The PDK used here is IHP SG13G2 with a modified .lib file: the timing, capacitance and power values were changed, while the .lef, .gds and wire RC files are unchanged. All results below are for the modified .lib, and differ from what the original PDK gives.

==> src/rtl/shift2_serial_right.sv <==
// Digit-serial right shift of {carry, word} by 0..2 bits. Words stream in and
// out as 2-bit digits, most significant digit first, over valid/ready handshakes.
module shift2_serial_right #(
    parameter int DIGITS = 8
) (
    input  logic       aclk,
    input  logic       aresetn,
    input  logic       rx_start,
    input  logic [1:0] rx_coeff,
    input  logic       rx_carryflag,
    input  logic       rx_valid,
    output logic       rx_ready,
    input  logic [1:0] rx_digit,
    output logic       tx_valid,
    input  logic       tx_ready,
    output logic [1:0] tx_digit,
    output logic       tx_last,
    output logic       tx_carryflag,
    output logic       tx_busy,
    output logic       tx_error
);

    localparam int CW = (DIGITS > 1) ? $clog2(DIGITS) : 1;

    typedef enum logic [1:0] {
        ST_IDLE = 2'd0,
        ST_RUN  = 2'd1,
        ST_DONE = 2'd2
    } state_t;

    state_t        state_reg;
    logic [1:0]    coeff_reg;
    logic          cin_reg;
    logic [1:0]    hold_reg;
    logic [CW-1:0] count_reg;
    logic          tx_valid_reg;
    logic [1:0]    tx_digit_reg;
    logic          tx_last_reg;
    logic          tx_carry_reg;
    logic          tx_error_reg;

    logic [1:0]    digit_next;
    logic          carry_next;
    logic          accept;

    assign rx_ready     = (state_reg == ST_RUN) && (!tx_valid_reg || tx_ready);
    assign accept       = rx_valid && rx_ready;
    assign tx_valid     = tx_valid_reg;
    assign tx_digit     = tx_digit_reg;
    assign tx_last      = tx_last_reg;
    assign tx_carryflag = tx_carry_reg;
    assign tx_busy      = (state_reg != ST_IDLE);
    assign tx_error     = tx_error_reg;

    // The held previous digit supplies the bits that slide into this digit.
    always_comb begin
        digit_next = rx_digit;
        carry_next = cin_reg;
        case (coeff_reg)
            2'd1: begin
                digit_next = {hold_reg[0], rx_digit[1]};
                carry_next = rx_digit[0];
            end
            2'd2: begin
                digit_next = hold_reg;
                carry_next = rx_digit[1];
            end
            default: begin
                digit_next = rx_digit;
                carry_next = cin_reg;
            end
        endcase
    end

    always_ff @(posedge aclk or negedge aresetn) begin
        if (!aresetn) begin
            state_reg    <= ST_IDLE;
            coeff_reg    <= 2'd0;
            cin_reg      <= 1'b0;
            hold_reg     <= 2'd0;
            count_reg    <= '0;
            tx_valid_reg <= 1'b0;
            tx_digit_reg <= 2'd0;
            tx_last_reg  <= 1'b0;
            tx_carry_reg <= 1'b0;
            tx_error_reg <= 1'b0;
        end else begin
            tx_error_reg <= 1'b0;
            case (state_reg)
                ST_IDLE: begin
                    if (rx_start) begin
                        if (rx_coeff == 2'd3) begin
                            tx_error_reg <= 1'b1;
                        end else begin
                            coeff_reg <= rx_coeff;
                            cin_reg   <= rx_carryflag;
                            hold_reg  <= {1'b0, rx_carryflag};
                            count_reg <= CW'(DIGITS - 1);
                            state_reg <= ST_RUN;
                        end
                    end
                end
                ST_RUN: begin
                    if (accept) begin
                        tx_digit_reg <= digit_next;
                        tx_valid_reg <= 1'b1;
                        hold_reg     <= rx_digit;
                        count_reg    <= count_reg - 1'b1;
                        if (count_reg == '0) begin
                            tx_last_reg  <= 1'b1;
                            tx_carry_reg <= carry_next;
                            state_reg    <= ST_DONE;
                        end
                    end else if (tx_ready) begin
                        tx_valid_reg <= 1'b0;
                    end
                end
                ST_DONE: begin
                    if (tx_valid_reg && tx_ready) begin
                        tx_valid_reg <= 1'b0;
                        tx_last_reg  <= 1'b0;
                        tx_carry_reg <= 1'b0;
                        state_reg    <= ST_IDLE;
                    end
                end
                default: state_reg <= ST_IDLE;
            endcase
        end
    end

endmodule

==> config.mk <==
export PLATFORM = ihp-sg13g2
export DESIGN_NAME = shift2_serial_right
export DESIGN_NICKNAME = d
export VERILOG_FILES = /design/src/rtl/shift2_serial_right.sv
export SDC_FILE = /design/constraint.sdc
export NUM_CORES = 1
export LEC_CHECK = 0
export ABC_AREA = 1
export BUFFER_PORTS_ARGS = -buffer_cell sg13g2_buf_2
export CORE_AREA = 35 35 98 101
export DETAILED_ROUTE_END_ITERATION = 10
export DIE_AREA = 0 0 133 136
export GPL_TIMING_DRIVEN = 0
export LIB_FILES = /design/modified/sg13g2_stdcell_typ_1p20V_25C.lib
export MAX_ROUTING_LAYER = Metal4
export PLACE_DENSITY_LB_ADDON = 0.05
export RECOVER_POWER = 25
export SETUP_SLACK_MARGIN = 0.02
export SYNTH_ARGS = -nofsm -noshare
export SYNTH_HDL_FRONTEND = slang
export SYNTH_SLANG_ARGS = --single-unit
export TNS_END_PERCENT = 10
==> constraint.sdc <==
create_clock -name aclk -period 2.62 [get_ports aclk]
set_clock_uncertainty 0.15 [all_clocks]
set_input_delay 0.393 -clock aclk [delete_from_list [all_inputs] [get_ports aclk]]
set_output_delay 0.393 -clock aclk [all_outputs]
set_load 0.01 [all_outputs]
==> ihp-sg13g2_excerpts/config.mk <==
# Excerpt of ihp-sg13g2/config.mk
# The design's config.mk overrides what is set with ?=.
export DONT_USE_CELLS += \
sg13g2_lgcp_1 \
sg13g2_sighold \
sg13g2_slgcp_1 \
sg13g2_dfrbp_2
export IO_PLACER_V ?= Metal2
export IO_PLACER_H ?= Metal3
export CORE_MARGIN ?= 17.5
export PLACE_DENSITY ?= 0.65
export MIN_ROUTING_LAYER    ?= Metal2
export MAX_ROUTING_LAYER    ?= Metal5
==> ihp-sg13g2_excerpts/tech.lef <==
# Excerpt of ihp-sg13g2/lef/sg13g2_tech.lef
LAYER Metal2
  TYPE ROUTING ;
  DIRECTION VERTICAL ;
  PITCH 0.48 ;
  WIDTH 0.20 ;
END Metal2
LAYER Metal3
  TYPE ROUTING ;
  DIRECTION HORIZONTAL ;
  PITCH 0.42 ;
  WIDTH 0.20 ;
END Metal3
LAYER Metal4
  TYPE ROUTING ;
  DIRECTION VERTICAL ;
  PITCH 0.48 ;
  WIDTH 0.20 ;
END Metal4
LAYER Metal5
  TYPE ROUTING ;
  DIRECTION HORIZONTAL ;
  PITCH 0.42 ;
  WIDTH 0.20 ;
END Metal5
# Excerpt of ihp-sg13g2/lef/sg13g2_stdcell.lef
SITE CoreSite
  CLASS CORE ;
  SIZE 0.48 BY 3.78 ;
END CoreSite
==> ihp-sg13g2_excerpts/setRC.tcl <==
# Excerpt of ihp-sg13g2/setRC.tcl
# kohm/um and pF/um, for estimates until the routed wires are extracted.
set_layer_rc -layer Metal2 -resistance 2.53519E-03 -capacitance 1.69121E-04
set_layer_rc -layer Metal3 -resistance 1.54329E-03 -capacitance 1.82832E-04
set_layer_rc -layer Metal4 -resistance 6.31424E-04 -capacitance 1.66454E-04
set_layer_rc -layer Metal5 -resistance 6.84051E-04 -capacitance 8.57431E-05
set_wire_rc -signal -resistance 2.07259E-03 -capacitance 1.73072E-04
set_wire_rc -clock -resistance 2.48603E-03 -capacitance 1.44812E-04
==> ihp-sg13g2_excerpts/modified/cells.lib <==
/* Modified .lib (not the original IHP SG13G2 values) */
/* An excerpt, not the whole library; the values are the modified ones that the flow read. It holds,
   for a selection of cell families, the type with the most total area after synthesis (run 1). Some
   cells of the worst setup path after layout (run 1) are included. Some of that path's arcs have
   their delay table, with only the index points near the path's slews and loads. The other tables
   are samples, cut to their first index points. Other cells, attributes and tables are omitted. */
/* /design/modified/sg13g2_stdcell_typ_1p20V_25C.lib (modified) */
library (sg13g2_stdcell_typ_1p20V_25C) {
  delay_model : table_lookup;
  capacitive_load_unit (1,pf);
  leakage_power_unit : "1pW";
  time_unit : "1ns";
  voltage_unit : "1V";
  nom_voltage : 1.2;
  power_lut_template (POWER_7x7ds1) {
    variable_1 : input_transition_time;
    variable_2 : total_output_net_capacitance;
  }
  lu_table_template (TIMING_DELAY_7x7ds1) {
    variable_1 : input_net_transition;
    variable_2 : total_output_net_capacitance;
  }
  power_lut_template (passive_POWER_7x1ds1) {
    variable_1 : input_transition_time;
  }
  cell (sg13g2_a21oi_1) {
    area : 9.072;
    cell_leakage_power : 67.5414;
    pin (Y) {
      direction : "output";
      function : "!((A1*A2)+B1)";
      timing () {
        related_pin : "A1";
        timing_sense : negative_unate;
        timing_type : combinational;
        cell_rise (TIMING_DELAY_7x7ds1) {
          index_1 ("0.0186, 0.0966");
          index_2 ("0.001, 0.0234, 0.039");
          values ( \
            "0.0675507, 0.257332, 0.38698", \
            "0.104613, 0.304073, 0.434331" \
          );
        }
      }
    }
    pin (A1) {
      direction : "input";
      capacitance : 0.0029235;
    }
    pin (A2) {
      direction : "input";
      capacitance : 0.00295801;
    }
    pin (B1) {
      direction : "input";
      capacitance : 0.00279194;
    }
  }
  cell (sg13g2_buf_2) {
    area : 9.072;
    pin (X) {
      direction : "output";
      function : "A";
      timing () {
        related_pin : "A";
        timing_sense : positive_unate;
        timing_type : combinational;
        cell_rise (TIMING_DELAY_7x7ds1) {
          index_1 ("0.0186, 0.0966");
          index_2 ("0.001, 0.0468");
          values ( \
            "0.0807384, 0.181731", \
            "0.134652, 0.237201" \
          );
        }
      }
    }
    pin (A) {
      direction : "input";
      capacitance : 0.00185967;
    }
  }
  cell (sg13g2_buf_4) {
    area : 14.5152;
    cell_leakage_power : 269.883;
    pin (X) {
      direction : "output";
      function : "A";
    }
    pin (A) {
      direction : "input";
      capacitance : 0.00262853;
    }
  }
  cell (sg13g2_dfrbpq_1) {
    area : 48.9888;
    cell_leakage_power : 285.889;
    pin (Q) {
      direction : "output";
      function : "IQ";
      timing () {
        related_pin : "CLK";
        timing_sense : non_unate;
        timing_type : rising_edge;
        cell_rise (TIMING_DELAY_7x7ds1) {
          index_1 ("0.0186, 0.0966");
          index_2 ("0.001, 0.0234, 0.039");
          values ( \
            "0.268857, 0.381076, 0.45558", \
            "0.333479, 0.446687, 0.52139" \
          );
        }
      }
    }
    pin (CLK) {
      direction : "input";
      capacitance : 0.00216035;
      internal_power () {
        rise_power (passive_POWER_7x1ds1) {
          index_1 ("0.0186, 0.0966");
          values ( \
            "0.00662808, 0.0063963" \
          );
        }
      }
    }
    pin (D) {
      direction : "input";
      capacitance : 0.0011073;
    }
    pin (RESET_B) {
      direction : "input";
      capacitance : 0.00396759;
    }
    ff (IQ,IQN) {
      clear : "RESET_B'";
      clocked_on : "CLK";
      next_state : "D";
    }
  }
  cell (sg13g2_inv_1) {
    area : 5.4432;
    cell_leakage_power : 56.0728;
    pin (Y) {
      direction : "output";
      function : "!(A)";
      timing () {
        related_pin : "A";
        timing_sense : negative_unate;
        timing_type : combinational;
        cell_fall (TIMING_DELAY_7x7ds1) {
          index_1 ("0.0966, 0.174, 0.3294");
          index_2 ("0.001, 0.0234, 0.039");
          values ( \
            "0.0484147, 0.143777, 0.189688", \
            "0.0614963, 0.185312, 0.23933", \
            "0.0780411, 0.247465, 0.317149" \
          );
        }
      }
    }
    pin (A) {
      direction : "input";
      capacitance : 0.00220794;
    }
  }
  cell (sg13g2_nand2_1) {
    area : 7.2576;
    cell_leakage_power : 92.62;
    pin (Y) {
      direction : "output";
      function : "!(A*B)";
      timing () {
        related_pin : "A";
        timing_sense : negative_unate;
        timing_type : combinational;
        cell_rise (TIMING_DELAY_7x7ds1) {
          index_1 ("0.0186, 0.0966");
          index_2 ("0.001, 0.0234, 0.039");
          values ( \
            "0.0229452, 0.0877289, 0.131397", \
            "0.0441427, 0.130808, 0.176034" \
          );
        }
      }
      internal_power () {
        related_pin : "B";
        rise_power (POWER_7x7ds1) {
          index_1 ("0.0186, 0.0966, 0.174");
          index_2 ("0.001, 0.0234, 0.039");
          values ( \
            "0.00157288, 0.00169185, 0.00167195", \
            "0.00144987, 0.00158208, 0.00158627", \
            "0.00154368, 0.00153236, 0.00156228" \
          );
        }
      }
    }
    pin (A) {
      direction : "input";
      capacitance : 0.00204901;
    }
    pin (B) {
      direction : "input";
      capacitance : 0.00211447;
    }
  }
  cell (sg13g2_nor2_1) {
    area : 7.2576;
    cell_leakage_power : 49.7541;
    pin (Y) {
      direction : "output";
      function : "!(A+B)";
      timing () {
        related_pin : "B";
        timing_sense : negative_unate;
        timing_type : combinational;
        cell_rise (TIMING_DELAY_7x7ds1) {
          index_1 ("0.0186, 0.0966");
          index_2 ("0.001, 0.0234");
          values ( \
            "0.0361526, 0.171242", \
            "0.0594847, 0.207252" \
          );
        }
      }
      internal_power () {
        related_pin : "B";
        rise_power (POWER_7x7ds1) {
          index_1 ("0.0186, 0.0966");
          index_2 ("0.001, 0.0234");
          values ( \
            "0.00133116, 0.00158014", \
            "0.00128145, 0.00142919" \
          );
        }
      }
    }
    pin (A) {
      direction : "input";
      capacitance : 0.00228051;
    }
    pin (B) {
      direction : "input";
      capacitance : 0.00218929;
    }
  }
  cell (sg13g2_nor2b_2) {
    area : 12.7008;
    pin (Y) {
      direction : "output";
      function : "!(A+!B_N)";
      timing () {
        related_pin : "B_N";
        timing_sense : positive_unate;
        timing_type : combinational;
        cell_rise (TIMING_DELAY_7x7ds1) {
          index_1 ("0.0186, 0.0966");
          index_2 ("0.001, 0.0468");
          values ( \
            "0.0801284, 0.218262", \
            "0.118916, 0.25717" \
          );
        }
      }
    }
    pin (A) {
      direction : "input";
      capacitance : 0.00425374;
    }
    pin (B_N) {
      direction : "input";
      capacitance : 0.00201035;
    }
  }
  cell (sg13g2_o21ai_1) {
    area : 9.072;
    cell_leakage_power : 68.3856;
    pin (Y) {
      direction : "output";
      function : "!((A1+A2)*B1)";
      timing () {
        related_pin : "A1";
        timing_sense : negative_unate;
        timing_type : combinational;
        cell_rise (TIMING_DELAY_7x7ds1) {
          index_1 ("0.0186, 0.0966");
          index_2 ("0.001, 0.0234");
          values ( \
            "0.0768677, 0.257171", \
            "0.109651, 0.294437" \
          );
        }
      }
    }
    pin (A1) {
      direction : "input";
      capacitance : 0.00242752;
    }
    pin (A2) {
      direction : "input";
      capacitance : 0.00240523;
    }
    pin (B1) {
      direction : "input";
      capacitance : 0.00231093;
    }
  }
}
The following results are with the modified .lib, not the original.
-- Word level (Yosys, flattened, before mapping)
Cells that the tools add are included.
- register bits after elaboration: 16
- word-level logic and storage cells: 68
- $add $sub $neg: 1
- eq/ne operators: 11
- mux-type cells: 29
- bitwise gates (word level): 1
- reduce and logical (&&, ||, !) cells: 16
- operator list (cell ; number):
    $mux 2 ; 8
    $mux 1 ; 10
    $mux 3 ; 3
    $ne 2x2->1 const B ; 4
    $pmux 1 s2 ; 4
    $pmux 2 s2 ; 2
    $reduce_and 4->1 ; 2
    $eq 2x2->1 const B ; 3
    $pmux 2 s3 ; 1
    $pmux 3 s2 ; 1
    $reduce_and 3->1 ; 2
    $reduce_bool 2->1 ; 3
    $reduce_and 5->1 ; 1
    $eq 2x1->1 const B ; 2
    $logic_and 1x1->1 ; 3
    $logic_not 3->1 ; 1
    $ne 3x3->1 const B ; 1
    $sub 3x1->3 const B ; 1
    $logic_not 2->1 ; 1
    $ne 2x1->1 const B ; 1
    $reduce_and 2->1 ; 1
    $logic_not 1->1 ; 1
    $logic_or 1x1->1 ; 1
    $not 1->1 ; 1

-- Depth between registers and ports, before layout
Gate-level depths: netlist (run 1).
- word-level depth: 6
- depth in mapped cells: 8

-- Least setup slack after synthesis (run 1)
Ideal clock, no wire load.
- kind: in2reg
- from: input tx_ready
- to: register count_reg[1]
- data arrival time: 0.831 ns
- required time: 2.264 ns
- path slack: 1.433 ns
- stages on the path: 7
- buffers on the path: 1
- cell sequence: inv_1 nand2_1 nand3_1 buf_4 nand2_2 o21ai_1 nand2_2
- word-level cells in the longest chain between the ends: 5
- ends and longest elaborated chain (element ; RTL line ; source):
    from (decl) ; 15 ; input logic tx_ready,
    $logic_or 1x1->1 ; 46 ; assign rx_ready = (state_reg == ST_RUN) && (!tx_valid_reg || tx_ready);
    $logic_and 1x1->1 ; 46 ;
    $logic_and 1x1->1 ; 47 ; assign accept = rx_valid && rx_ready;
    $ne 2x2->1 (no line) ; - ;
    $reduce_and 4->1 (no line) ; - ;
    to (signal assigned) ; 98 ; count_reg <= CW'(DIGITS - 1);
    to (signal assigned) ; 108 ; count_reg <= count_reg - 1'b1;
    to (decl) ; 35 ; logic [CW-1:0] count_reg;
No other way between the ends.
A chain may end at the register's enable or synchronous reset.

-- Final worst setup path (run 1)
- from: register state_reg[0]
- to: output rx_ready
- word-level cells in the longest chain between the ends: 2
- ends and longest elaborated chain (element ; RTL line ; source):
    from (decl) ; 31 ; state_t state_reg;
    from (signal assigned) ; 77 ; state_reg <= ST_IDLE;
    from (signal assigned) ; 99 ; state_reg <= ST_RUN;
    from (signal assigned) ; 112 ; state_reg <= ST_DONE;
    $eq 2x1->1 ; 46 ;
    $logic_and 1x1->1 ; 46 ;
    to (decl) ; 12 ; output logic rx_ready,
No other way between the ends.

-- The excerpt's cells in the synthesized netlist (run 1)
- instances and area (library cell ; number ; total area (um^2)):
    dfrbpq_1 ; 16 ; 783.8
    nand2_1 ; 21 ; 152.4
    nor2_1 ; 17 ; 123.4
    o21ai_1 ; 12 ; 108.9
    inv_1 ; 16 ; 87.1
    a21oi_1 ; 2 ; 18.1
    buf_4 ; 1 ; 14.5
    nor2b_2 ; 1 ; 12.7
    buf_2 ; 1 ; 9.1
    other types (6) ; 21 ; 201.4
    total ; 108 ; 1511.4

-- Cell delays on the worst setup path of the routed design (run 1)
With extracted wires. A load is pins plus wire; the timer also models wire resistance, so a delay can differ from the table's value at that load.
- kind: reg2out
- launch clock arrival: 0.2553 ns
- arcs (library cell ; timing arc ; transitions ; wire delay to the input (ns) ; input slew (ns) ; output load (pF) ; arc delay (ns) ; output arrival (ns)):
    dfrbpq_1 ; CLK->Q ; rise->rise ; 0.0000 ; 0.0616 ; 0.0088 ; 0.3439 ; 0.5992
    nor2b_2 ; B_N->Y ; rise->rise ; 0.0001 ; 0.0784 ; 0.0239 ; 0.1786 ; 0.7778
    inv_1 ; A->Y ; rise->fall ; 0.0005 ; 0.1202 ; 0.0137 ; 0.1113 ; 0.8896
    nor2_1 ; B->Y ; fall->rise ; 0.0001 ; 0.0830 ; 0.0038 ; 0.0735 ; 0.9632
    buf_2 ; A->X ; rise->rise ; 0.0000 ; 0.0617 ; 0.0137 ; 0.1386 ; 1.1018
- data arrival time: 1.1021 ns
- required time: 2.0770 ns
- path slack: 0.9749 ns

The following results are with the modified .lib, not the original.
==> results.md, run 1 <==
* Run status: finished clean
* Peak Freq at 608 MHz
* Top post-synthesis cells by count: 21 x nand2_1, 17 x nor2_1, 16 x dfrbpq_1, 16 x inv_1, 12 x o21ai_1
* Area leader, netlist: dfrbpq_1
* TritonCTS clock tree: built
* Ys flop type: dfrbpq_1
* H-tree depth at 2
* Net switching power at 215 uW
* Flop and latch count out of synthesis at 16
* Total CTS buffers at 5
* Area contributors post-synth: dfrbpq_1 52%, nand2_1 10%, nor2_1 8.2%
* Metal4 wire len at 5 um
* Cell Area, Synth at 1510 um2
* Hold Path Class: in -> reg
* Area after DPL at 1680 um2
* Crit path max fanout at 6
* Static Leak at 0.0996 uW
* R2r worst-path depth at 6
* Detailed-route via count at 698
* Yosys top cell area share at 0.519
* Die area at 18100 um2
* Worst Tran Pin Value at 271 ps
* Final worst-path cycle share at 0.628
* Clock latency on the worst-skew pair at 260 ps
* Top Metal Used: Metal4
* Post-synth cell types at 15
* Pwr Total at 619 uW
* Slew Limit Fails at 0
* Crit path kind: reg -> out
* First-pass GRT wire length at 4.58 mm
* Fin nets at 144
* Post-route ant nets at 0
* Hold slack at 192 ps
* Fin area at 1720 um2
* Initial antenna violation count at 0
* Post-CTS setup buffers at 0
* Count leader, synth: nand2_1
* Die height at 136 um
* Critical R2R Launch: state_reg[0]
* Final hold violations at 0
* # setup viols final at 0
* Pin count of the biggest net entering global routing at 9
* Synth Net Count at 118
* Metal3 routed WL at 1.26 mm
* Max-cap violations at 0
* WL Metal2 at 1.66 mm
* CTS max path bufs at 2
* Int Power at 404 uW
* Kind of end point of the critical path: output port
* Remaining global-route overflow at 0
* Min Tclk post-route at 1650 ps
* Via density at 5.29
* Arr. time, crit path at 1100 ps
* Clock share of power at 0.128
* Rows at 16
* # IOs at 18
* Largest register FFs at 3
* Critical Path Start Type: flop
* Clock Tree Root: buf_2
* Quantity of gates resized following cts at 0
* Critical path launch point: state_reg[0]
* Max-fanout violation count at 0
* Peak supply drop at 0.00392 V
* Antenna cells at 0
* Placed cells at 127
* Setup TNS Final at 0 ps
* Avg Cell Area, Syn at 14.0 um2
* Worst r2r dst: state_reg[1]
* Cells after synthesis at 108
* Final GP Congestion at 0.580
* CP required at 2080 ps
* Comb pwr share at 0.369
* Detailed Route WL at 2.93 mm
* Sequential share of power at 0.503
* GRT Overall Usage at 0.0333
* 1st-pass router iterations at 3
* # DRC at 0
* Hold-fix buffers at CTS at 0
* DRT iter0 DRCs at 29
* Reg clk slew, reported paths at 60 ps
* Post-DR wirelength/cell at 22.2 um
* Number of well taps at 0
* Critical Path End: rx_ready
* DIE WIDTH at 133 um
* Layout area overhead at 13.9%
* Sw frac at 0.347
* Layout Cells excl Fill at 132
* # clock sinks at 16
* Flop2flop setup slack at 1310 ps
* Unrepaired setup endpoints after global routing: false
* Share of layout cells above drive strength 1 at 0.220
* Sequential area share after synthesis at 0.519
* IO buf count at 17
* Core footprint at 3800 um2
* Initial cell density of the core at 0.397
* Vias in the first global route at 761
* Hpwl dp at 2.37 mm
* Synth warn at 1
* Slew headroom at 0.892
* Power Dens Cells at 360 nW/um2
[metal layers]
metal / global-route usage / up-vias
Metal1: - / 399
Metal2: 0.0583 / 295
Metal3: 0.0397 / 4
Metal4: 0 / 0
Metal5: - / -
[worst max-delay path, stage by stage, from the launching register on]
cell	delay, ps
dfrbpq_1	340
nor2b_2	180
inv_1	110
nor2_1	70
buf_2	140
[final cells by class]
class	instances	area (um2)
repair buffers	19	167
multi-input cells	73	610
plain buffers	2	21.8
fillers	243	2080
inverters	17	94.3
flip-flops and latches	16	784
clock buffers	5	45.4
[through the flow]
stage               setup slack [ps]   util
floorplan                       1430      -
global placement                1250  0.438
detailed placement               994  0.442
CTS                              934  0.454
global route                     804  0.453
finish                           975  0.453
[cells by family (layout without fill, tap and decap cells)]
family | count (synthesis) | after routing | synth area share
AND/OR/NAND/NOR | 59 | 59 | 0.319
AO/OA/AOI/OAI | 14 | 14 | 0.0840
buffers and inverters | 19 | 43 | 0.0780
flip-flops | 16 | 16 | 0.519
[power by group through the flow]
stage	logic (uW)	clock network [uW]	registers [uW]
2_1_floorplan	142	0	316
3_3_place_gp	235	0	314
3_5_place_dp	234	0	318
4_1_cts	239	82.5	312
5_1_grt	275	90.4	321
6_report	228	79.5	311
[layout by cell type (no fill, tap or decap)]
cell type  count
inv_2          1
a21oi_1        2
o21ai_1       12
nor2b_1        2
nor3_1         2
buf_4          1
nand2b_2       1
inv_1         16
dfrbpq_1      16
buf_1          4
nor2_1        17
nand2_1       21
nand2_2        4
nand3_1       11
nor2b_2        1
buf_2         21
[worst min path at each step]
stage	from	endpoint	cells past startpoint
floorplan	count_reg[1]	count_reg[1]	2
global placement	tx_last	tx_last	2
detailed placement	tx_last	tx_last	2
CTS	rx_coeff[0]	tx_error	3
global route	rx_coeff[0]	tx_error	3
finish	rx_coeff[0]	tx_error	3
(Power assumes the default switching activity.)
==> run 2, diff against run 1 <==
clock period = 1.4 ns   (was 2.62 ns; I/O delays follow)
The following results are with the modified .lib, not the original.
==> run 2 against run 1 <==
Critical path depth is 3 higher. Largest cell class unchanged. Sequential power increased by 88%. Critical endpoint is now state_reg[1]. Final area increased by 5.6%. Hold slack got worse by 150 ps. Setup slack got worse by 950 ps. Die area is the same. First-iteration DRC count fell by 3.4%. Utilization up 2.5 points. Count of clock-buffer cells in the layout is the same. Flip-flop and latch count stayed put. Highest routed layer unchanged. Via count rose by 1.9%.
==> results.md, run 2 (same netlist as run 1, synthesis figures left out) <==
* WL Metal2 at 1.73 mm (was 1.66 mm)
* Most frequent cells in the layout: 21 x nand2_1, 21 x buf_2, 16 x nor2_1 (was 21 x nand2_1, 21 x buf_2, 17 x nor2_1)
* Detailed Route WL at 3.03 mm (was 2.93 mm)
* Hold wc startpoint: rx_coeff[1] (was rx_coeff[0])
* Antenna cells at 0 (unchanged)
* Peak supply drop at 0.00691 V (was 0.00392 V)
* IO buf count at 17 (unchanged)
* Hpwl dp at 2.37 mm (unchanged)
* DRT iter0 DRCs at 28 (was 29)
* Clock latency on the worst-skew pair at 270 ps (was 260 ps)
* Slew Limit Fails at 0 (unchanged)
* Final hold violations at 0 (unchanged)
* # clock sinks at 16 (unchanged)
* Clock Tree Root: buf_2 (unchanged)
* Critical Path Start Type: flop (unchanged)
* Max-cap violations at 0 (unchanged)
* DIE WIDTH at 133 um (unchanged)
* Layout area overhead at 20.3% (was 13.9%)
* # setup viols final at 0 (unchanged)
* Layout Cells excl Fill at 137 (was 132)
* Metal3 routed WL at 1.29 mm (was 1.26 mm)
* H-tree depth at 2 (unchanged)
* Post-DR wirelength/cell at 22.1 um (was 22.2 um)
* Peak Freq at 726 MHz
* Share of layout cells above drive strength 1 at 0.255 (was 0.220)
* Kind of end point of the critical path: flop (was output port)
* Crit path max fanout at 7 (was 6)
* CP bufs+invs at 3 (was 2)
* Critical path launch point: state_reg[0] (unchanged)
* # IOs at 18 (unchanged)
* Rows at 16 (unchanged)
* Max-fanout violation count at 0 (unchanged)
* Core footprint at 3800 um2 (unchanged)
* Unrepaired setup endpoints after global routing: true (was false)
* # DRC at 0 (unchanged)
* Reg clk slew, reported paths at 60 ps (about the same)
* TritonCTS clock tree: built (unchanged)
* Pwr Total at 1230 uW (was 619 uW)
* Arr. time, crit path at 1270 ps (was 1100 ps)
* First-pass GRT wire length at 4.70 mm (was 4.58 mm)
* Slowest cell on crit path: dfrbpq_2 (was dfrbpq_1)
* Reg area at 787 um2 (was 784 um2)
* Final worst-path cycle share at 0.984
* GRT Overall Usage at 0.0340 (was 0.0333)
* Remaining global-route overflow at 0 (unchanged)
* Min Tclk post-route at 1380 ps
* Die height at 136 um (unchanged)
* 1st-pass router iterations at 3 (unchanged)
* Crit path kind: reg -> reg (was reg -> out)
* Via density at 5.19 (was 5.29)
* Vias in the first global route at 780 (was 761)
* Pin count of the biggest net entering global routing at 9 (unchanged)
* Placed cells at 127 (unchanged)
* CTS max path bufs at 2 (unchanged)
* Post-route ant nets at 0 (unchanged)
* Worst Tran Pin Value at 277 ps (was 271 ps)
* Critical R2R Launch: state_reg[0] (unchanged)
* Metal4 wire len at 14 um (was 5 um)
* Initial antenna violation count at 0 (unchanged)
* Initial cell density of the core at 0.397 (unchanged)
* CP Cell Sequence: nor2b_2 -> buf_8 -> nand3_1 -> buf_4 -> inv_2 -> nand2b_2 -> o21ai_1 (was nor2b_2 -> inv_1 -> nor2_1 -> buf_2)
* Power Dens Cells at 675 nW/um2 (was 360 nW/um2)
* Static Leak at 0.0966 uW (was 0.0996 uW)
* Crit path largest cell delay at 350 ps (was 340 ps)
* Number of well taps at 0 (unchanged)
* CP top delay family: buffers and inverters (was flip-flops)
* Area taken by multi-input logic gates at 613 um2 (was 610 um2)
* Final GP Congestion at 0.580 (unchanged)
* Total CTS buffers at 5 (unchanged)
* Slew headroom at 0.890 (was 0.892)
* Die area at 18100 um2 (unchanged)
* CP required at 1290 ps (was 2080 ps)
* Largest register FFs at 3 (unchanged)
* Hold Path Class: in -> reg (unchanged)
* Detailed-route via count at 711 (was 698)
* Run status: finished clean (unchanged)
* FILL cells at 241 (was 243)
* Fin nets at 149 (was 144)
-- run 2: cell types whose count changed in the layout (fill, tap and decap cells not counted) --
cell	previous run	this run
buf_1	4	5
dlygate4sd3_1	0	2
nor2_1	17	16
nor2_2	0	1
dfrbpq_2	0	2
inv_2	1	2
buf_8	0	2
dfrbpq_1	16	14
inv_1	16	15
-- run 2: stage by stage --
| stage | TNS, ps | hold WS (ps) | util | setup slack [ps] | area, um2 |
|---|---|---|---|---|---|
| 6_report | 0 | 44.3 | 0.478 | 22.1 | 1820 |
| 5_1_grt | -497 | 49.0 | 0.478 | -82.3 | 1820 |
| 4_1_cts | -30.5 | 8.94 | 0.469 | -18.1 | 1790 |
| 3_5_place_dp | -333 | 272 | 0.442 | -42.5 | 1680 |
| 3_3_place_gp | 0 | 269 | 0.438 | 118 | 1670 |
| 2_1_floorplan | 0 | 179 | - | 243 | 1510 |
-- run 2: repair_timing --
action,4_1_cts,5_1_grt
gates resized for setup,3,3
hold buffers,1,1
setup endpoints to repair,1,11
setup buffers,3,0
hold endpoints to repair,1,1
-- run 2: worst register-to-register path: stages, from the launching register on --
cell	delay (ps)
dfrbpq_2	350
nor2b_2	150
buf_8	140
nand3_1	60
buf_4	140
inv_2	70
nand2b_2	60
o21ai_1	50
-- run 2: metal layers --
layer | vias up | part of all wire | GRT usage
Metal5 | - | 0 | -
Metal4 | 0 | 0.0046 | 0
Metal3 | 4 | 0.42 | 0.0401
Metal2 | 299 | 0.57 | 0.0601
Metal1 | 408 | - | -
-- run 2: area by class of cell --
cell class | instances | area share
Clock buffer | 5 | 0.0250
Timing Repair Buffer | 24 | 0.139
Inverter | 17 | 0.0529
Buffer | 2 | 0.0130
Multi-Input combinational cell | 73 | 0.337
Sequential cell | 16 | 0.433
-- run 2: report_power, final --
| part | internal [uW] | total, uW | switching (uW) |
|---|---|---|---|
| Clock | 62.9 | 150 | 87.0 |
| Sequential | 529 | 584 | 55.7 |
| Combinational | 219 | 492 | 273 |
-- run 2: path summary, 6_finish.rpt --
check	cells past startpoint	end	slack [ps]
setup / recovery	7	state_reg[1]	20
min in group asynchronous	1	tx_valid	80
max in group asynchronous	3	state_reg[1]	230
hold reg to reg	2	tx_last	300
setup reg to reg	7	state_reg[1]	20
hold / removal	3	coeff_reg[1]	40
